The PDK used here is IHP SG13G2 with a modified .lib file: the timing, capacitance and power values were changed, while the .lef, .gds and wire RC files are unchanged. All results below are for the modified .lib, and differ from what the original PDK gives.

$ cat config.mk
export PLATFORM = ihp-sg13g2
export DESIGN_NAME = alu_issue_arbiter
export DESIGN_NICKNAME = d
export VERILOG_FILES = /design/src/rtl/alu_issue_arbiter.sv
export SDC_FILE = /design/constraint.sdc
export NUM_CORES = 1
export LEC_CHECK = 0
export ABC_AREA = 1
export BUFFER_PORTS_ARGS = -buffer_cell sg13g2_buf_2
export CORE_ASPECT_RATIO = 2
export CORE_UTILIZATION = 42
export CTS_BUF_LIST = sg13g2_buf_8
export CTS_CLUSTER_DIAMETER = 200
export DETAILED_ROUTE_END_ITERATION = 8
export GPL_TIMING_DRIVEN = 1
export LIB_FILES = /design/modified/sg13g2_stdcell_typ_1p20V_25C.lib
export PLACE_DENSITY = 0.84
export REMOVE_ABC_BUFFERS = 1
export SYNTH_ARGS = -nofsm -noshare
export SYNTH_HDL_FRONTEND = slang
export SYNTH_SLANG_ARGS = --single-unit
$ cat constraint.sdc
create_clock -name clk -period 4.06 [get_ports clk]
set_input_delay 0.203 -clock clk [delete_from_list [all_inputs] [get_ports clk]]
set_output_delay 0.203 -clock clk [all_outputs]
set_load 0.1 [all_outputs]
$ cat src/rtl/alu_issue_arbiter.sv
// alu_issue_arbiter: shares one ADD/SUB/MUL ALU between two requesters.
// One operation is in flight at a time. Operands and op are held on the ALU
// inputs for the whole operation latency (1 cycle, or MUL_LATENCY for MUL),
// then the result and zero flag are captured and returned tagged with the
// requester id as a one-cycle response pulse.
// Optional build macro ALU_ISSUE_ARBITER_FIXED_PRIO_EN: requester 0 always wins
// when both are valid (requester 1 can starve). Undefined: round-robin.
module alu_issue_arbiter #(
    parameter int DATA_WIDTH  = 32,
    parameter int MUL_LATENCY = 5
) (
    input  logic                  clk,
    input  logic                  rst,
    input  logic                  req0_valid,
    output logic                  req0_ready,
    input  logic [DATA_WIDTH-1:0] req0_first,
    input  logic [DATA_WIDTH-1:0] req0_second,
    input  logic [1:0]            req0_op,
    input  logic                  req1_valid,
    output logic                  req1_ready,
    input  logic [DATA_WIDTH-1:0] req1_first,
    input  logic [DATA_WIDTH-1:0] req1_second,
    input  logic [1:0]            req1_op,
    output logic [DATA_WIDTH-1:0] alu_input_first,
    output logic [DATA_WIDTH-1:0] alu_input_second,
    output logic [1:0]            alu_op,
    input  logic [DATA_WIDTH-1:0] alu_result,
    input  logic                  alu_zero,
    output logic                  resp_valid,
    output logic                  resp_id,
    output logic [DATA_WIDTH-1:0] resp_result,
    output logic                  resp_zero
);

    localparam int         CNT_W  = $clog2(MUL_LATENCY + 1);
    localparam logic [1:0] OP_MUL = 2'b10;

    typedef enum logic {
        IDLE = 1'b0,
        BUSY = 1'b1
    } state_e;

    state_e                state_q, state_d;
    logic [CNT_W-1:0]      count_q, count_d;
    logic                  last_grant_q, last_grant_d;
    logic                  id_q, id_d;
    logic [DATA_WIDTH-1:0] alu_first_q, alu_first_d;
    logic [DATA_WIDTH-1:0] alu_second_q, alu_second_d;
    logic [1:0]            alu_op_q, alu_op_d;
    logic                  resp_valid_q, resp_valid_d;
    logic                  resp_id_q, resp_id_d;
    logic [DATA_WIDTH-1:0] resp_result_q, resp_result_d;
    logic                  resp_zero_q, resp_zero_d;

    logic                  can_grant;
    logic                  grant0;
    logic                  grant1;
    logic [1:0]            sel_op;

    // Arbitration: grants only in IDLE and never while reset is applied.
    always_comb begin
        can_grant = (state_q == IDLE) && !rst;
`ifdef ALU_ISSUE_ARBITER_FIXED_PRIO_EN
        grant0 = can_grant && req0_valid;
`else
        // With both valid, the requester that did not win last time goes next.
        grant0 = can_grant && req0_valid && (!req1_valid || last_grant_q);
`endif
        grant1 = can_grant && req1_valid && !grant0;
        sel_op = grant1 ? req1_op : req0_op;
    end

    // Next-state and datapath-capture logic for the IDLE/BUSY controller.
    always_comb begin
        // NOTE: every variable gets a default first so no path leaves it unassigned (no latch).
        state_d       = state_q;
        count_d       = count_q;
        last_grant_d  = last_grant_q;
        id_d          = id_q;
        alu_first_d   = alu_first_q;
        alu_second_d  = alu_second_q;
        alu_op_d      = alu_op_q;
        resp_valid_d  = 1'b0;
        resp_id_d     = resp_id_q;
        resp_result_d = resp_result_q;
        resp_zero_d   = resp_zero_q;

        case (state_q)
            IDLE: begin
                if (grant0 || grant1) begin
                    id_d         = grant1;
                    last_grant_d = grant1;
                    alu_first_d  = grant1 ? req1_first : req0_first;
                    alu_second_d = grant1 ? req1_second : req0_second;
                    alu_op_d     = sel_op;
                    count_d      = (sel_op == OP_MUL) ? CNT_W'(MUL_LATENCY) : CNT_W'(1);
                    state_d      = BUSY;
                end
            end
            BUSY: begin
                count_d = count_q - CNT_W'(1);
                // Last cycle of the operation: the ALU output is now valid.
                if (count_q == CNT_W'(1)) begin
                    resp_valid_d  = 1'b1;
                    resp_id_d     = id_q;
                    resp_result_d = alu_result;
                    resp_zero_d   = alu_zero;
                    state_d       = IDLE;
                end
            end
            default: state_d = IDLE;
        endcase
    end

    // State registers; reset drops any in-flight operation and restores req0 priority.
    always_ff @(posedge clk or posedge rst) begin
        if (rst) begin
            state_q       <= IDLE;
            count_q       <= '0;
            last_grant_q  <= 1'b1;
            id_q          <= 1'b0;
            alu_first_q   <= '0;
            alu_second_q  <= '0;
            alu_op_q      <= 2'b00;
            resp_valid_q  <= 1'b0;
            resp_id_q     <= 1'b0;
            resp_result_q <= '0;
            resp_zero_q   <= 1'b0;
        end else begin
            // NOTE: non-blocking so every register samples pre-edge values.
            state_q       <= state_d;
            count_q       <= count_d;
            last_grant_q  <= last_grant_d;
            id_q          <= id_d;
            alu_first_q   <= alu_first_d;
            alu_second_q  <= alu_second_d;
            alu_op_q      <= alu_op_d;
            resp_valid_q  <= resp_valid_d;
            resp_id_q     <= resp_id_d;
            resp_result_q <= resp_result_d;
            resp_zero_q   <= resp_zero_d;
        end
    end

    assign req0_ready       = grant0;
    assign req1_ready       = grant1;
    assign alu_input_first  = alu_first_q;
    assign alu_input_second = alu_second_q;
    assign alu_op           = alu_op_q;
    assign resp_valid       = resp_valid_q;
    assign resp_id          = resp_id_q;
    assign resp_result      = resp_result_q;
    assign resp_zero        = resp_zero_q;

endmodule

$ cat ihp-sg13g2_excerpts/config.mk
# From ihp-sg13g2/config.mk (excerpt)
# A value set with ?= is a default, which the design's own settings replace.
export DONT_USE_CELLS += \
sg13g2_lgcp_1 \
sg13g2_sighold \
sg13g2_slgcp_1 \
sg13g2_dfrbp_2
export MIN_ROUTING_LAYER    ?= Metal2
export MAX_ROUTING_LAYER    ?= Metal5
$ cat ihp-sg13g2_excerpts/tech.lef
# From ihp-sg13g2/lef/sg13g2_tech.lef (excerpt)
LAYER Metal2
  TYPE ROUTING ;
  DIRECTION VERTICAL ;
  PITCH 0.48 ;
  WIDTH 0.20 ;
END Metal2
LAYER Metal3
  TYPE ROUTING ;
  DIRECTION HORIZONTAL ;
  PITCH 0.42 ;
  WIDTH 0.20 ;
END Metal3
LAYER Metal4
  TYPE ROUTING ;
  DIRECTION VERTICAL ;
  PITCH 0.48 ;
  WIDTH 0.20 ;
END Metal4
LAYER Metal5
  TYPE ROUTING ;
  DIRECTION HORIZONTAL ;
  PITCH 0.42 ;
  WIDTH 0.20 ;
END Metal5
# From ihp-sg13g2/lef/sg13g2_stdcell.lef (excerpt)
SITE CoreSite
  CLASS CORE ;
  SIZE 0.48 BY 3.78 ;
END CoreSite
$ cat ihp-sg13g2_excerpts/setRC.tcl
# From ihp-sg13g2/setRC.tcl (excerpt)
# kohm/um and pF/um, for estimates until the routed wires are extracted.
set_layer_rc -layer Metal2 -resistance 2.53519E-03 -capacitance 1.69121E-04
set_layer_rc -layer Metal3 -resistance 1.54329E-03 -capacitance 1.82832E-04
set_layer_rc -layer Metal4 -resistance 6.31424E-04 -capacitance 1.66454E-04
set_layer_rc -layer Metal5 -resistance 6.84051E-04 -capacitance 8.57431E-05
set_wire_rc -signal -resistance 2.07259E-03 -capacitance 1.73072E-04
set_wire_rc -clock -resistance 2.48603E-03 -capacitance 1.44812E-04
$ cat ihp-sg13g2_excerpts/modified/cells.lib
/* Modified .lib (not the original IHP SG13G2 values) */
/* An excerpt, not the whole library; the values are the modified ones that the flow read. Cells:
   for some kinds of gate, the type with the most total area after synthesis (run 1). Some cells of
   the worst setup path after layout (run 1) are included. Delay tables are given for some arcs of
   that path, cut to the rows and columns near its slews and loads. Further tables are examples,
   with their first few index points only. Other cells, attributes and tables are omitted. */
/* /design/modified/sg13g2_stdcell_typ_1p20V_25C.lib (modified) */
library (sg13g2_stdcell_typ_1p20V_25C) {
  delay_model : table_lookup;
  capacitive_load_unit (1,pf);
  leakage_power_unit : "1pW";
  time_unit : "1ns";
  voltage_unit : "1V";
  nom_voltage : 1.2;
  power_lut_template (POWER_7x7ds1) {
    variable_1 : input_transition_time;
    variable_2 : total_output_net_capacitance;
  }
  lu_table_template (TIMING_DELAY_7x7ds1) {
    variable_1 : input_net_transition;
    variable_2 : total_output_net_capacitance;
  }
  power_lut_template (passive_POWER_7x1ds1) {
    variable_1 : input_transition_time;
  }
  cell (sg13g2_a22oi_1) {
    area : 10.8486;
    cell_leakage_power : 380.49;
    pin (Y) {
      direction : "output";
      function : "!((A1*A2)+(B1*B2))";
      timing () {
        related_pin : "A1";
        timing_sense : negative_unate;
        timing_type : combinational;
        cell_rise (TIMING_DELAY_7x7ds1) {
          index_1 ("0.0186, 0.0966");
          index_2 ("0.001, 0.0234, 0.039");
          values ( \
            "0.0967948, 0.332134, 0.493576", \
            "0.14683, 0.391752, 0.553862" \
          );
        }
      }
      internal_power () {
        related_pin : "B2";
        rise_power (POWER_7x7ds1) {
          index_1 ("0.0186, 0.0966, 0.174");
          index_2 ("0.001, 0.0234");
          values ( \
            "0.00290148, 0.00317546", \
            "0.00260456, 0.00292192", \
            "0.00266332, 0.00290016" \
          );
        }
      }
    }
    pin (A1) {
      direction : "input";
      capacitance : 0.00282429;
    }
    pin (A2) {
      direction : "input";
      capacitance : 0.00281708;
    }
    pin (B1) {
      direction : "input";
      capacitance : 0.00276446;
    }
    pin (B2) {
      direction : "input";
      capacitance : 0.002744;
    }
  }
  cell (sg13g2_buf_1) {
    area : 7.2576;
    pin (X) {
      direction : "output";
      function : "A";
      timing () {
        related_pin : "A";
        timing_sense : positive_unate;
        timing_type : combinational;
        cell_rise (TIMING_DELAY_7x7ds1) {
          index_1 ("0.0966, 0.174, 0.3294");
          index_2 ("0.001, 0.0234, 0.039, 0.0648");
          values ( \
            "0.093761, 0.168628, 0.217949, 0.2991", \
            "0.11728, 0.19298, 0.242208, 0.323495", \
            "0.150186, 0.229056, 0.27819, 0.359111" \
          );
        }
      }
    }
    pin (A) {
      direction : "input";
      capacitance : 0.00151647;
    }
  }
  cell (sg13g2_buf_2) {
    area : 9.072;
    pin (X) {
      direction : "output";
      function : "A";
      timing () {
        related_pin : "A";
        timing_sense : positive_unate;
        timing_type : combinational;
        cell_rise (TIMING_DELAY_7x7ds1) {
          index_1 ("0.0966, 0.174");
          index_2 ("0.078, 0.1296, 0.216");
          values ( \
            "0.235537, 0.316785, 0.452572", \
            "0.264661, 0.346009, 0.481843" \
          );
        }
      }
    }
    pin (A) {
      direction : "input";
      capacitance : 0.0017549;
    }
  }
  cell (sg13g2_buf_8) {
    area : 23.5872;
    cell_leakage_power : 914.351;
    pin (X) {
      direction : "output";
      function : "A";
    }
    pin (A) {
      direction : "input";
      capacitance : 0.00573907;
    }
  }
  cell (sg13g2_dfrbpq_1) {
    area : 48.9888;
    cell_leakage_power : 709.617;
    pin (Q) {
      direction : "output";
      function : "IQ";
      timing () {
        related_pin : "CLK";
        timing_sense : non_unate;
        timing_type : rising_edge;
        cell_fall (TIMING_DELAY_7x7ds1) {
          index_1 ("0.0186, 0.0966, 0.174");
          index_2 ("0.0234, 0.039, 0.0648");
          values ( \
            "0.365957, 0.426529, 0.526503", \
            "0.431993, 0.492805, 0.592727", \
            "0.476187, 0.536933, 0.636823" \
          );
        }
      }
    }
    pin (CLK) {
      direction : "input";
      capacitance : 0.00199417;
      internal_power () {
        rise_power (passive_POWER_7x1ds1) {
          index_1 ("0.0186, 0.0966");
          values ( \
            "0.0135876, 0.0131124" \
          );
        }
      }
    }
    pin (D) {
      direction : "input";
      capacitance : 0.00102213;
    }
    pin (RESET_B) {
      direction : "input";
      capacitance : 0.0036624;
    }
    ff (IQ,IQN) {
      clear : "RESET_B'";
      clocked_on : "CLK";
      next_state : "D";
    }
  }
  cell (sg13g2_inv_1) {
    area : 5.4432;
    cell_leakage_power : 96.3949;
    pin (Y) {
      direction : "output";
      function : "!(A)";
      timing () {
        related_pin : "A";
        timing_sense : negative_unate;
        timing_type : combinational;
        cell_rise (TIMING_DELAY_7x7ds1) {
          index_1 ("0.0186, 0.0966, 0.174");
          index_2 ("0.001, 0.0234");
          values ( \
            "0.0331092, 0.136684", \
            "0.0641318, 0.20508", \
            "0.0796295, 0.259258" \
          );
        }
      }
    }
    pin (A) {
      direction : "input";
      capacitance : 0.00226529;
    }
  }
  cell (sg13g2_mux2_1) {
    area : 18.144;
    cell_leakage_power : 453.264;
    pin (X) {
      direction : "output";
      function : "(!S*A0)+(S*A1)";
      timing () {
        related_pin : "A0";
        timing_sense : positive_unate;
        timing_type : combinational;
        cell_rise (TIMING_DELAY_7x7ds1) {
          index_1 ("0.0186, 0.0966");
          index_2 ("0.001, 0.0234, 0.039");
          values ( \
            "0.080873, 0.153164, 0.198604", \
            "0.117227, 0.189858, 0.235397" \
          );
        }
      }
    }
    pin (A0) {
      direction : "input";
      capacitance : 0.00219663;
    }
    pin (A1) {
      direction : "input";
      capacitance : 0.00227884;
    }
    pin (S) {
      direction : "input";
      capacitance : 0.00398974;
    }
  }
  cell (sg13g2_nand2_1) {
    area : 7.2576;
    cell_leakage_power : 159.241;
    pin (Y) {
      direction : "output";
      function : "!(A*B)";
      timing () {
        related_pin : "A";
        timing_sense : negative_unate;
        timing_type : combinational;
        cell_rise (TIMING_DELAY_7x7ds1) {
          index_1 ("0.0186, 0.0966, 0.174");
          index_2 ("0.001, 0.0234");
          values ( \
            "0.0456632, 0.174589", \
            "0.0878483, 0.260321", \
            "0.1089, 0.328249" \
          );
        }
      }
    }
    pin (A) {
      direction : "input";
      capacitance : 0.00239532;
    }
    pin (B) {
      direction : "input";
      capacitance : 0.00247184;
    }
  }
  cell (sg13g2_nor2b_1) {
    area : 9.072;
    cell_leakage_power : 267.029;
    pin (Y) {
      direction : "output";
      function : "!(A+!B_N)";
    }
    pin (A) {
      direction : "input";
      capacitance : 0.00298195;
    }
    pin (B_N) {
      direction : "input";
      capacitance : 0.00231125;
    }
  }
  cell (sg13g2_nor2b_2) {
    area : 12.7008;
    pin (Y) {
      direction : "output";
      function : "!(A+!B_N)";
      timing () {
        related_pin : "B_N";
        timing_sense : positive_unate;
        timing_type : combinational;
        cell_rise (TIMING_DELAY_7x7ds1) {
          index_1 ("0.0186, 0.0966, 0.174");
          index_2 ("0.001, 0.0468");
          values ( \
            "0.116265, 0.316693", \
            "0.172544, 0.373148", \
            "0.209908, 0.411686" \
          );
        }
      }
    }
    pin (A) {
      direction : "input";
      capacitance : 0.00578508;
    }
    pin (B_N) {
      direction : "input";
      capacitance : 0.00273408;
    }
  }
  cell (sg13g2_o21ai_1) {
    area : 9.072;
    cell_leakage_power : 183.628;
    pin (Y) {
      direction : "output";
      function : "!((A1+A2)*B1)";
      timing () {
        related_pin : "A1";
        timing_sense : negative_unate;
        timing_type : combinational;
        cell_rise (TIMING_DELAY_7x7ds1) {
          index_1 ("0.0186, 0.0966");
          index_2 ("0.001, 0.0234, 0.039");
          values ( \
            "0.0741941, 0.248226, 0.367392", \
            "0.105837, 0.284196, 0.403676" \
          );
        }
      }
      internal_power () {
        related_pin : "B1";
        rise_power (POWER_7x7ds1) {
          index_1 ("0.0186, 0.0966, 0.174");
          index_2 ("0.001, 0.0234, 0.039");
          values ( \
            "0.00181245, 0.00236207, 0.00235391", \
            "0.00164831, 0.00210947, 0.00215118", \
            "0.001807, 0.00195466, 0.00210059" \
          );
        }
      }
    }
    pin (A1) {
      direction : "input";
      capacitance : 0.00337155;
    }
    pin (A2) {
      direction : "input";
      capacitance : 0.0033406;
    }
    pin (B1) {
      direction : "input";
      capacitance : 0.00320963;
    }
  }
}
The following results are with the modified .lib, not the original.
Use of the excerpt's cells after synthesis (run 1)
instances and area
  library cell                  count  area of all instances (µm²)
  dfrbpq_1                      107    5241.8
  a22oi_1                       64     694.3
  o21ai_1                       74     671.3
  mux2_1                        35     635.0
  inv_1                         73     397.4
  buf_8                         9      212.3
  nor2b_1                       21     190.5
  buf_2                         9      81.6
  buf_1                         10     72.6
  nand2_1                       3      21.8
  nor2b_2                       1      12.7
  types not in the excerpt (7)  19     188.7
  all cells                     425    8420.0

Cell delays on the worst setup path of the routed design (run 1)
Extracted parasitics: loads include the wires, and delays are computed at the effective capacitance, not at the whole load.

start of the path
  path type = register to output
  launch clock arrival = 0.2258 ns

arcs
  library cell  arc       edges         input wire delay (ns)  slew at the input (ns)  load (pF)  cell delay (ns)
  dfrbpq_1      CLK -> Q  rise -> fall  0.0000                 0.0328                  0.0319     0.4109
  nor2_2        A -> Y    fall -> rise  0.0005                 0.1806                  0.0104     0.1656
  nor2b_2       B_N -> Y  rise -> rise  0.0001                 0.1108                  0.0220     0.2713
  buf_1         A -> X    rise -> rise  0.0002                 0.1682                  0.0238     0.1922
  buf_1         A -> X    rise -> rise  0.0003                 0.1174                  0.0368     0.2168
  buf_1         A -> X    rise -> rise  0.0014                 0.1761                  0.0196     0.1805
  buf_1         A -> X    rise -> rise  0.0002                 0.1008                  0.0322     0.1974
  buf_1         A -> X    rise -> rise  0.0007                 0.1549                  0.0298     0.2070
  buf_2         A -> X    rise -> rise  0.0004                 0.1443                  0.1067     0.2970

at the end point
  arrival time = 2.3707 ns
  data required time = 3.8570 ns
  setup slack = 1.4863 ns

The following results are with the modified .lib, not the original.
==> results list, run 1 <==
- Synth top area cells: sg13g2_dfrbpq_1, sg13g2_a22oi_1, sg13g2_o21ai_1, sg13g2_mux2_1, sg13g2_inv_1
* Worst Setup Start Kind: flip-flop
- Final period util: 63.39%
- Flip-flop and latch count after synthesis: 107
* Antenna viol nets, final: 0
* Mean post-synth cell area: 19.82 um2
- Area inside the core boundary: 0.01962 mm2
* Highest ir drop seen on vdd: 8.733 mV
- Final weighted congestion in routability-driven placement: 0.6362
- For the final routed database, the setup TNS stands at 0 ps.
- Tmin final: 2574 ps
- Post-CTS sizing: 0
* Share of the synthesized area in the top cell type: 62.25%
* Worst hold path class: in -> reg
- The area growth from synthesis to layout is 34.64%.
- After detailed routing, the total wire length is 22,470 um.
* Data arrival, critical path: 2370 ps
- In this run the count of I/O pins placed on the die edge is 272.
* Wire length on Metal3: 9743 um
* Clock tree from TritonCTS: built
- Sequential area share after synthesis: 62.25%
* Setup fix buffers added after clock tree synthesis: 0
* Slew of the pin with the lowest slew margin: 594.2 ps
* Nets: 910
* Worst relative slew slack: 76.30%
* Antenna violations before repair: 0
- The synthesized netlist devotes 0% of its cell area to XOR and XNOR gates.
- Derived from the worst setup path, the maximum achievable clock frequency is 0.3885 GHz.
- Setup repair after global routing left no endpoint under its margin.
* Dominant combinational cell family by area after synthesis: compound AO/OA/AOI/OAI gates
- Top post-synthesis cells by count: sg13g2_dfrbpq_1, sg13g2_o21ai_1, sg13g2_inv_1
- Total leakage power: 823.9 nW
- The longest clock path from root to sink contains 2 buffers.
* Number of max-fanout violations in the final report: 1
- Number of global-route vias before repair: 4,427
* Die width: 135.1 um
- Hold buffer count at CTS: 0
- Violated checks: fanout limit
* Synth Cell Area: 0.008422 mm2
- Total of max-cap violations: 0
- Power per cell area: 547.8 mW/mm2
- Once detailed placement completed, the half-perimeter wirelength came to 19,270 um.
* Height of the chip: 235.3 um
- Most used standard cell by instance count after synthesis: sg13g2_dfrbpq_1
- Clock Pin Slew Worst Setup and Hold Paths: 30 ps
- The run finished, with violations left.
- Global routing used 9.378% of the available tracks across all layers.
- Required @ worst endpoint: 3860 ps
* # Taps: 0
- Synthesized netlist cell count: 425
* Clk sink count: 107
- DRT Metal2 WL: 11,620 um
- In this run, CTS created clock tree buffers numbering 17.
* Routed via count divided by cell count: 5.831
- The critical path in this run is classified as reg -> out.
* Placement row count: 52
* Share of cell area taken by muxes after synthesis: 7.542%
- Wire length of the first global-routing pass: 32,570 um
- Overflow after GRT: 0
* Compound-cell area share of the yosys netlist: 16.89%
- The root buffer cell chosen for the clock tree is sg13g2_buf_8.
* Maximum number of pins on one net before global-route repair: 17
* Top flip-flop cell by instance count after synthesis: sg13g2_dfrbpq_1
* Number of violations reported at the end of detailed-routing iteration 0: 283
* Number of vias after detailed routing: 4,338
- Drt drc: 0
- Distinct cells, synth: 18
- Top layer used by detailed routing: Metal5
- Die outline area: 0.03179 mm2
- Setup violations remaining at the end of the flow were counted as 0.
- CTS built an H-tree with a depth of 4.
* Number of warnings printed during yosys synthesis: 1
- Cell taking the most area after synthesis: sg13g2_dfrbpq_1
- For the final database, setup skew stands at 5.262 ps.
* Number of failing hold endpoints at the final stage: 0
* Wire per inst: 30.20 um
- Worst Setup End Kind: primary output
* Post-route cell area: 0.01134 mm2
- Of the total synthesized cell area, the portion taken by AND, OR, NAND and NOR gates is 4.159%.
- Number of filler instances in the final layout: 1,000
- The first TritonRoute pass finished after 4 iterations.
- Largest fanout on the critical path: 8
- The repair_antennas step left the layout with diodes totalling 0.
- Final Slew Violations: 0
- Clock latency on the worst-skew pair: 230 ps
* Initial standard-cell utilization of the core: 42.92%
- In the final layout, the share of cells above drive strength 1 is 40.19%.
- After detailed placement, the total cell area comes to 0.01091 mm2.
- Port buffer count: 271
- Detailed routing placed a total of 1092 um of wire on Metal4.
-- cell type report --
class | count | area (um2) | area share, %
clock inverter | 5 | 27.22 | 0.2400
multi-input combinational | 216 | 2410 | 21.25
clock buffer | 17 | 401.0 | 3.536
sequential | 107 | 5242 | 46.22
timing repair buffer | 325 | 2856 | 25.18
inverter | 74 | 404.6 | 3.568
-- critical path, cell delays in order (launching register included) --
cell             delay, ps
sg13g2_dfrbpq_1        410
sg13g2_nor2_2          170
sg13g2_nor2b_2         270
sg13g2_buf_1           190
sg13g2_buf_1           220
sg13g2_buf_1           180
sg13g2_buf_1           200
sg13g2_buf_1           210
sg13g2_buf_2           300
-- power by group --
| group | total [W] | internal (W) | switching [W] |
|---|---|---|---|
| logic | 0.00289 | 0.000725 | 0.00216 |
| clock network | 0.000533 | 0.000335 | 0.000197 |
| registers | 0.00279 | 0.00264 | 0.000151 |
| total | 0.00621 | 0.00370 | 0.00251 |
-- placed cells by master (no fill, tap or decap), drive strengths merged --
cell | Yosys | layout
nor2b | 22 | 22
inv | 74 | 79
mux2 | 35 | 35
a21oi | 2 | 2
buf | 28 | 342
a21o | 3 | 3
nor2 | 6 | 6
dfrbpq | 107 | 107
nor3 | 5 | 5
nand2 | 5 | 5
a22oi | 64 | 64
o21ai | 74 | 74
-- cells by family (layout without fill, tap and decap cells) --
group | count (synthesis) | count (layout)
compound gates | 143 | 143
buf+inv | 102 | 421
flops | 107 | 107
mux | 35 | 35
simple gates | 38 | 38
-- registers in the layout, indices dropped and copies added, names as in the netlist, 2 cells and up --
name	count
alu_input_first	32
alu_input_second	32
resp_result	32
count_q	3
alu_op	2
-- per-stage QoR --
step	utilization, %	hold slack, ps	setup slack (ps)	total power [W]	instances
2_1_floorplan	-	367.2	432.3	0.005161	397
3_3_place_gp	55.60	440.0	1756	0.005653	722
3_5_place_dp	55.60	438.9	1578	0.005701	722
4_1_cts	57.78	180.1	1475	0.006235	744
5_1_grt	57.78	166.9	1257	0.006400	744
6_report	57.78	202.2	1486	0.006212	744
-- routing by layer --
metal | vias to the layer above | track usage (%)
Metal1 | 2168 | -
Metal2 | 1978 | 24.21
Metal3 | 190 | 13.90
Metal4 | 2 | 0.4444
Metal5 | - | 0
-- path summary, 6_finish.rpt --
kind | start | end | slack (ps) | cells after the start
setup / recovery | state_q | req0_ready | 1490 | 8
min in group asynchronous | rst | alu_op[1] | 500 | 2
hold reg to reg | resp_result[6] | resp_result[6] | 480 | 1
setup reg to reg | state_q | alu_input_first[1] | 1550 | 10
max in group asynchronous | rst | alu_input_second[5] | 2420 | 7
hold / removal | alu_result[5] | resp_result[5] | 200 | 2
Power figures use the tool's default switching activity.
==> inputs of run 2 (changes only) <==
--- a/config.mk
+++ b/config.mk
@@ -5,7 +5,7 @@
 export SDC_FILE = /design/constraint.sdc
 export NUM_CORES = 1
 export LEC_CHECK = 0
-export ABC_AREA = 1
+export ABC_AREA = 0
 export BUFFER_PORTS_ARGS = -buffer_cell sg13g2_buf_2
 export CORE_ASPECT_RATIO = 2
 export CORE_UTILIZATION = 42
@@ -14,7 +14,7 @@
 export DETAILED_ROUTE_END_ITERATION = 8
 export GPL_TIMING_DRIVEN = 1
 export LIB_FILES = /design/modified/sg13g2_stdcell_typ_1p20V_25C.lib
-export PLACE_DENSITY = 0.84
+export PLACE_DENSITY = 0.85
 export REMOVE_ABC_BUFFERS = 1
 export SYNTH_ARGS = -nofsm -noshare
 export SYNTH_HDL_FRONTEND = slang
==> constraint.sdc (replaced) <==
create_clock -name clk -period 2.4 [get_ports clk]
set_input_delay 0.12 -clock clk [delete_from_list [all_inputs] [get_ports clk]]
set_output_delay 0.12 -clock clk [all_outputs]
set_load 0.1 [all_outputs]
The following results are with the modified .lib, not the original.
==> run 2 against run 1 <==
  * The flow still finishes with violations (fanout limit)
  * Total power up 65%
  * Non-clock buffer count is 9 higher
  * Critical endpoint is now alu_input_first[20]
  * Highest routed layer is now Metal4
  * Combinational power rose by 61%
==> results list, run 2 <==
* Total global routing track utilization: 9.831% (+0.45 points)
- Power per cell area: 913.1 mW/mm2 (+67%)
* Share of cells above drive strength 1: 40.60% (+0.42 points)
- Port buffer count: 271 (unchanged)
- Beginning of the worst register-to-register path: state_q
- Wire length of the first global-routing pass: 32,940 um (+1.1%)
- Required @ worst endpoint: 2390 ps (-1470 ps)
* Most used standard cell by instance count after synthesis: sg13g2_dfrbpq_1
- Derived from the worst setup path, the maximum achievable clock frequency is 0.4693 GHz.
* HPWL after detailed placement: 18,890 um (-2.0%)
- The filler-free cell count of the finished design was 729 (-2.0%).
- The average cell area after synthesis is 20.15 um2 (+1.7%).
* Number of detailed-routing iterations run before antenna repair: 5 (+1)
- Metal4 layer wire length in the routed design: 754 um (-31%)
- Clk buf depth: 2 (unchanged)
- The number of buffers inserted during clock tree synthesis came to 17 (unchanged).
- Largest fanout on the critical path: 8 (unchanged)
* CTS Root Cell: sg13g2_buf_8
* DRT Metal2 WL: 12,440 um (+7.0%)
* Final Slew Violations: 0 (unchanged)
- Layout Skew: 4.491 ps (-0.7709 ps)
- The setup TNS was 0 ps (unchanged).
- In the synthesized netlist the dominant register cell turns out to be sg13g2_dfrbpq_1.
- Number of violations reported at the end of detailed-routing iteration 0: 261 (-7.8%)
- # Taps: 0 (unchanged)
- WHS Endpoint: resp_result[8]
- The number of nets with antenna violations after routing is 0 (unchanged).
- The via density per instance was 5.794 (-0.62%).
* Cell taking the most area after synthesis: sg13g2_dfrbpq_1
* Count of antenna diodes in the layout: 0 (unchanged)
- Number of global-route vias before repair: 4,248 (-4.0%)
* Number of failing hold endpoints at the final stage: 0 (unchanged)
* Synthesized netlist cell count: 399 (-6.1%)
- The total instance count after detailed placement came to 707 (-2.1%).
* Distinct cells, synth: 17 (-1)
- Worst hold path class: in -> reg
- The die area is 0.03064 mm2 (-3.6%).
* Part of the power in combinational logic: 45.5% (-1.0 points)
- Capture instance of the worst register-to-register path: alu_input_first[20]
- Switching power as a share of total power: 39.83% (-0.55 points)
- Leaving out fill and tap cells, the most frequent cells in the layout are sg13g2_buf_2, sg13g2_dfrbpq_1, sg13g2_inv_1.
- Clock latency on the worst-skew pair: 230 ps (about the same)
* Sequential group share of total power: 45.7% (+0.7 points)
- Data arrival, critical path: 2120 ps (-250 ps)
* Clock Pin Slew Worst Setup and Hold Paths: 40 ps (about the same)
- The overall overflow remaining after global route came to 0 (unchanged).
- Slew of the pin with the lowest slew margin: 467.6 ps (-126.6 ps)
* Switching power summed over all nets: 0.004072 W (+62%)
* Highest ir drop seen on vdd: 9.924 mV (+14%)
* Number of filler instances in the final layout: 982 (-1.8%)
- Post-CTS sizing: 0 (unchanged)
* Worst Setup Start Kind: flip-flop
* Most frequent standard cell in the layout excluding fill and tap cells: sg13g2_buf_2
- Total of max-cap violations: 0 (unchanged)
* Tmin final: 2131 ps
* Result of the run: complete, but fails checks
- Setup repair after global routing left no endpoint under its margin.
- Number of max-fanout violations in the final report: 1 (unchanged)
- Initial standard-cell utilization of the core: 42.81% (-0.11 points)
- The commonest cells after synthesis are sg13g2_dfrbpq_1, sg13g2_inv_1, sg13g2_a22oi_1.
- The number of vias in the routed layout came to 4,224 (-2.6%).
- The die boundary height came to 230.7 um (-1.9%).
- The number of warnings reported in the yosys synthesis log was 1 (unchanged).
- The final number of setup-violating endpoints was 0 (unchanged).
- The worst setup path is captured at a flip-flop.
- Of the available clock period, the critical path in the final layout requires 88.79%.
- The deepest level of the CTS H-tree is 4 (unchanged).
- Total leakage power: 748.1 nW (-9.2%)
- Antenna violations before repair: 0 (unchanged)
- The row count came to 51 (-1.9%).
- Hold Path Cell Cnt: 2 (unchanged)
* Sequential area share after synthesis: 65.21% (+3.0 points)
* Wire per inst: 30.43 um (+0.77%)
- Clock tree from TritonCTS: built
- The remaining routing DRC violations is 0 (unchanged).
- Synth top area cells: sg13g2_dfrbpq_1, sg13g2_a22oi_1, sg13g2_mux2_1, sg13g2_o21ai_1, sg13g2_inv_1
- Flip-flop and latch count after synthesis: 107 (unchanged)
- The area of the placeable core came to 0.01878 mm2 (-4.3%).
* Total Wirelength: 22,190 um (-1.3%)
- Hold buffer count at CTS: 0 (unchanged)
* Internal Dissipation: 0.006152 W (+66%)
* Setup Crit Path Kind: reg -> reg
- The sum of Metal3 wire segment lengths after detailed routing was 8993 um (-7.7%).
- I/O pin cnt: 272 (unchanged)
- Die width: 132.8 um (-1.7%)
- Layout overhead on the synthesized area: 39.26%
- The register-to-register path setup slack was 270 ps (-1280 ps).
* Share of the synthesized area in the top cell type: 65.21% (+3.0 points)
* Clk network pwr share: 8.8% (+0.2 points)
- The buffers inserted during post-CTS setup optimization is 0 (unchanged).
* Worst r2r path cells: 6 (-4)
- The largest net degree at the start of global routing is 17 (unchanged).
- The number of sinks driven by the clock tree is 107 (unchanged).
- Nets: 895 (-1.6%)
* Final weighted congestion in routability-driven placement: 0.6145 (-3.4%)
- Worst relative slew slack: 81.35% (+5.0 points)
- Critical hold path startpoint: alu_result[8]
- The post-synthesis instance area is 0.008041 mm2 (-4.5%).
- Violated checks: fanout limit
run 2: kinds of logic (layout without fill, tap and decap cells):
group                  count (synthesis)  in the layout  share of synthesized area, %
AND/OR/NAND/NOR                       22             22                         2.505
buffers and inverters                 96            426                         7.222
AO/OA/AOI/OAI                        140            140                         17.39
multiplexers                          34             34                         7.674
flip-flops                           107            107                         65.21
run 2: worst max path at each step:
stage                        from                    to  cells past startpoint
after floorplan           state_q            count_q[2]                      3
after global placement    state_q   alu_input_first[20]                      5
after detailed placement  state_q  alu_input_second[14]                      5
after CTS                 state_q  alu_input_second[14]                      5
after global routing      state_q   alu_input_first[17]                      6
final                     state_q   alu_input_first[20]                      6
run 2: routing by layer:
layer	part of all wire, %	vias to the layer above	GRT usage, %
Metal5	0	-	0
Metal4	3.4	0	0.07439
Metal3	41	140	13.58
Metal2	56	1960	27.17
Metal1	-	2124	-
run 2: stage by stage:
step,power [W],hold WS (ps),setup WS [ps],util [%],cell area [um2]
detailed placement,0.009368,356.2,202.6,57.32,10770
global route,0.01056,85.38,18.23,59.62,11200
floorplan,0.008487,284.4,-2177,-,7842
finish,0.01023,117.9,269.1,59.62,11200
CTS,0.01027,96.34,189.8,59.60,11190
global placement,0.009289,355.0,373.4,57.32,10770
run 2: power by group through the flow:
| stage | Clock, W | Combinational, W | Sequential (W) |
|---|---|---|---|
| 2_1_floorplan | 0 | 0.00104 | 0.00745 |
| 3_3_place_gp | 0 | 0.00461 | 0.00468 |
| 3_5_place_dp | 0 | 0.00466 | 0.00470 |
| 4_1_cts | 0.000924 | 0.00467 | 0.00468 |
| 5_1_grt | 0.000987 | 0.00483 | 0.00474 |
| 6_report | 0.000903 | 0.00465 | 0.00467 |
run 2: final cells by class:
| class | count | area [um2] | share of cell area [%] |
|---|---|---|---|
| inverters | 70 | 381.0 | 3.402 |
| repair buffers | 334 | 2925 | 26.12 |
| flip-flops and latches | 107 | 5242 | 46.81 |
| multi-input cells | 196 | 2223 | 19.85 |
| clock buffers | 17 | 401.0 | 3.581 |
| clock inverters | 5 | 27.22 | 0.2430 |
run 2: critical path, stage by stage, from the launching register on:
cell	delay [ps]
sg13g2_dfrbpq_1	430
sg13g2_nor2_1	310
sg13g2_and3_2	430
sg13g2_buf_1	240
sg13g2_buf_1	230
sg13g2_a22oi_1	170
sg13g2_o21ai_1	70
==> inputs of run 3 (changes only) <==
==> constraint.sdc (replaced) <==
create_clock -name clk -period 2.4 [get_ports clk]
set_input_delay 0.24 -clock clk [delete_from_list [all_inputs] [get_ports clk]]
set_output_delay 0.24 -clock clk [all_outputs]
set_load 0.1 [all_outputs]
The following results are with the modified .lib, not the original.
==> run 3 against run 2 <==
  * The flow still finishes with violations (fanout limit)
  * Register-to-register slack better by 150 ps
  * Critical path depth down 1
  * Fmax down 0.37%
  * Die area unchanged
  * Sequential share of layout area up 0.14 points
  * Cell area down 0.29%
  * Setup slack worse by 7.8 ps
  * Via count down 1.2%
  * Critical path type is now reg -> out
  * Largest power group unchanged
==> results list, run 3 (synthesis gave the netlist of run 2 again) <==
- Result of the run: complete, but fails checks
- Violated checks: fanout limit
- Worst Setup End Kind: primary output
- Wire per inst: 30.93 um (+1.6%)
- The clock slew at the register clock pins of the worst setup and hold paths is 30 ps (about the same).
- Height of the chip: 230.7 um (unchanged)
* Clock tree from TritonCTS: built
- The instance area at placement came to 0.01073 mm2 (-0.30%).
* Count of antenna diodes in the layout: 0 (unchanged)
* Layout Skew: 3.757 ps (-0.7332 ps)
- Cell repeated most along the worst path: sg13g2_buf_2
- On the critical path the largest part of the delay comes from buffers and inverters.
* Number of global-route vias before repair: 4,269 (+0.49%)
- The number of sinks driven by the clock tree is 107 (unchanged).
- Sequential group share of total power: 45.7% (about the same)
- Clk buf depth: 2 (unchanged)
* Part of the power in combinational logic: 45.5% (about the same)
- Total of max-cap violations: 0 (unchanged)
- The maximum operating frequency was 0.4676 GHz (-0.37%).
* Internal Dissipation: 0.006150 W (about the same)
- Wire length of the first global-routing pass: 32,720 um (-0.68%)
- The well tap count is 0 (unchanged).
* Initial standard-cell utilization of the core: 42.81% (unchanged)
* Hold buffer count at CTS: 0 (unchanged)
* Routed via count divided by cell count: 5.767 (-0.48%)
- Worst hold path class: in -> reg
- Clk network pwr share: 8.8% (about the same)
- The length in cells of the worst reg-to-reg path came to 5 (-1).
- The endpoint identified for the worst register-to-register timing path is alu_op[1].
- Final setup fails: 0 (unchanged)
- The buffering stage count on the worst path with inverters included is 3 (+1).
- Register-to-register path setup slack: 420 ps (+150 ps)
- The worst hold path terminates at resp_result[6].
- Number of vias after detailed routing: 4,175 (-1.2%)
- The number of buffers inserted during clock tree synthesis was 17 (unchanged).
- Placement row count: 51 (unchanged)
- The filler-free cell count of the finished design was 724 (-0.69%).
* Final period util: 89.11% (+0.33 points)
* Number of detailed-routing iterations run before antenna repair: 4 (-1)
* Total global routing track utilization: 9.857% (+0.026 points)
- The buffers inserted during post-CTS setup optimization came to 0 (unchanged).
* Most frequent cells in the layout: sg13g2_buf_2, sg13g2_dfrbpq_1, sg13g2_inv_1
- Share of cells above drive strength 1: 41.16% (+0.56 points)
- Required @ worst endpoint: 2160 ps (-230 ps)
- RSZ-0062 raised after global routing: false
* Worst relative slew slack: 79.71% (-1.6 points)
* Final setup TNS: 0 ps (unchanged)
- The routability congestion estimate from global placement was 0.5769 (-6.1%).
- The total of cells resized after clock tree synthesis was 0 (unchanged).
* Power per cell area: 917.6 mW/mm2 (+0.49%)
- The worst setup path is launched from a flip-flop.
* Logic depth of the worst path, buffers included: 5 (-1)
- The remaining routing DRC violations was 0 (unchanged).
- The clock latency at the later pin of the worst-skew pair came to 230 ps (about the same).
- The overall overflow remaining after global route came to 0 (unchanged).
* Die width: 132.8 um (unchanged)
- Area inside the core boundary: 0.01878 mm2 (unchanged)
- The number of I/O port buffers was 271 (unchanged).
- The total instance count after detailed placement was 702 (-0.71%).
- The number of nets with antenna violations after routing came to 0 (unchanged).
- Number of max-fanout violations in the final report: 1 (unchanged)
* Most frequent standard cell in the layout excluding fill and tap cells: sg13g2_buf_2
- Critical hold path startpoint: alu_result[6]
- Critical-path cell with the highest stage delay: sg13g2_dfrbpq_1
* Total Wirelength: 22,390 um (+0.94%)
- Tmin final: 2139 ps (+7.823 ps)
- The maximum fanout encountered on the critical timing path came to 8 (unchanged).
* Switching power as a share of total power: 39.96% (+0.14 points)
- Number of violations reported at the end of detailed-routing iteration 0: 294 (+13%)
* Number of failing hold endpoints at the final stage: 0 (unchanged)
* Switching power summed over all nets: 0.004094 W (+0.54%)
- The worst voltage drop across the vdd grid was 7.207 mV (-27%).
- The slew at the pin closest to its max-slew limit came to 508.9 ps (+41.29 ps).
* Level count of the clock H-tree: 4 (unchanged)
* Setup Crit Path Kind: reg -> out
- The post-route cell area was 0.01117 mm2 (-0.29%).
* CTS Root Cell: sg13g2_buf_8
- The number of top-level pins was 272 (unchanged).
- The highest cell delay on the worst timing path was 430 ps (about the same).
- The total leakage power is 748.7 nW (about the same).
- Final Slew Violations: 0 (unchanged)
* HPWL after detailed placement: 19,140 um (+1.3%)
- Nets: 890 (-0.56%)
- Antenna violations before repair: 0 (unchanged)
- Hold Path Cell Cnt: 2 (unchanged)
* Beginning of the worst register-to-register path: state_q
* Number of filler instances in the final layout: 997 (+1.5%)
- The arrival time of data at the critical path endpoint came to 1900 ps (-220 ps).
- Ordered list of cells on the worst path: nor2_2, and3_2, buf_2, buf_1, buf_2
- The largest net degree at the start of global routing is 17 (unchanged).
* Layout overhead on the synthesized area: 38.85%
- The die area came to 0.03064 mm2 (unchanged).
## run 3: cell types whose count changed in the layout (fill, tap and decap cells not counted), sizes merged
cell  before  now
buf      351  346
## run 3: area by class of cell
type / instances / area [um2] / area share [%]
sequential: 107 / 5242 / 46.95
timing repair buffer: 329 / 2892 / 25.90
multi-input combinational: 196 / 2223 / 19.91
clock buffer: 17 / 401.0 / 3.591
inverter: 70 / 381.0 / 3.412
clock inverter: 5 / 27.22 / 0.2437
## run 3: power by group through the flow
stage / Sequential [W] / Combinational, W / Clock, W
after floorplan: 0.00745 / 0.00104 / 0
after global placement: 0.00467 / 0.00461 / 0
after detailed placement: 0.00470 / 0.00468 / 0
after CTS: 0.00468 / 0.00468 / 0.000920
after global routing: 0.00474 / 0.00484 / 0.000985
final: 0.00468 / 0.00467 / 0.000902
## run 3: worst max path at each step
stage	startpoint	endpoint	slack [ps]
5_1_grt	state_q	req0_ready	90
2_1_floorplan	state_q	count_q[2]	-2180
3_3_place_gp	state_q	resp_result[24]	470
4_1_cts	state_q	req0_ready	130
3_5_place_dp	state_q	resp_result[8]	370
6_report	state_q	req0_ready	260
## run 3: per-stage QoR
stage | hold WS (ps) | utilization (%) | worst slack, ps | total power, W
after floorplan | 404.4 | - | -2177 | 0.008487
after global placement | 461.0 | 57.14 | 465.3 | 0.009286
after detailed placement | 463.3 | 57.14 | 371.7 | 0.009382
after CTS | 218.6 | 59.42 | 131.1 | 0.01028
after global routing | 203.4 | 59.44 | 90.28 | 0.01056
final | 235.6 | 59.44 | 261.3 | 0.01025
## run 3: per-layer routing
metal	GRT usage, %	up-vias	wire (um)
Metal5	0	-	0
Metal4	0.2976	0	665
Metal3	13.32	123	8870
Metal2	27.39	1931	12860
Metal1	-	2121	-
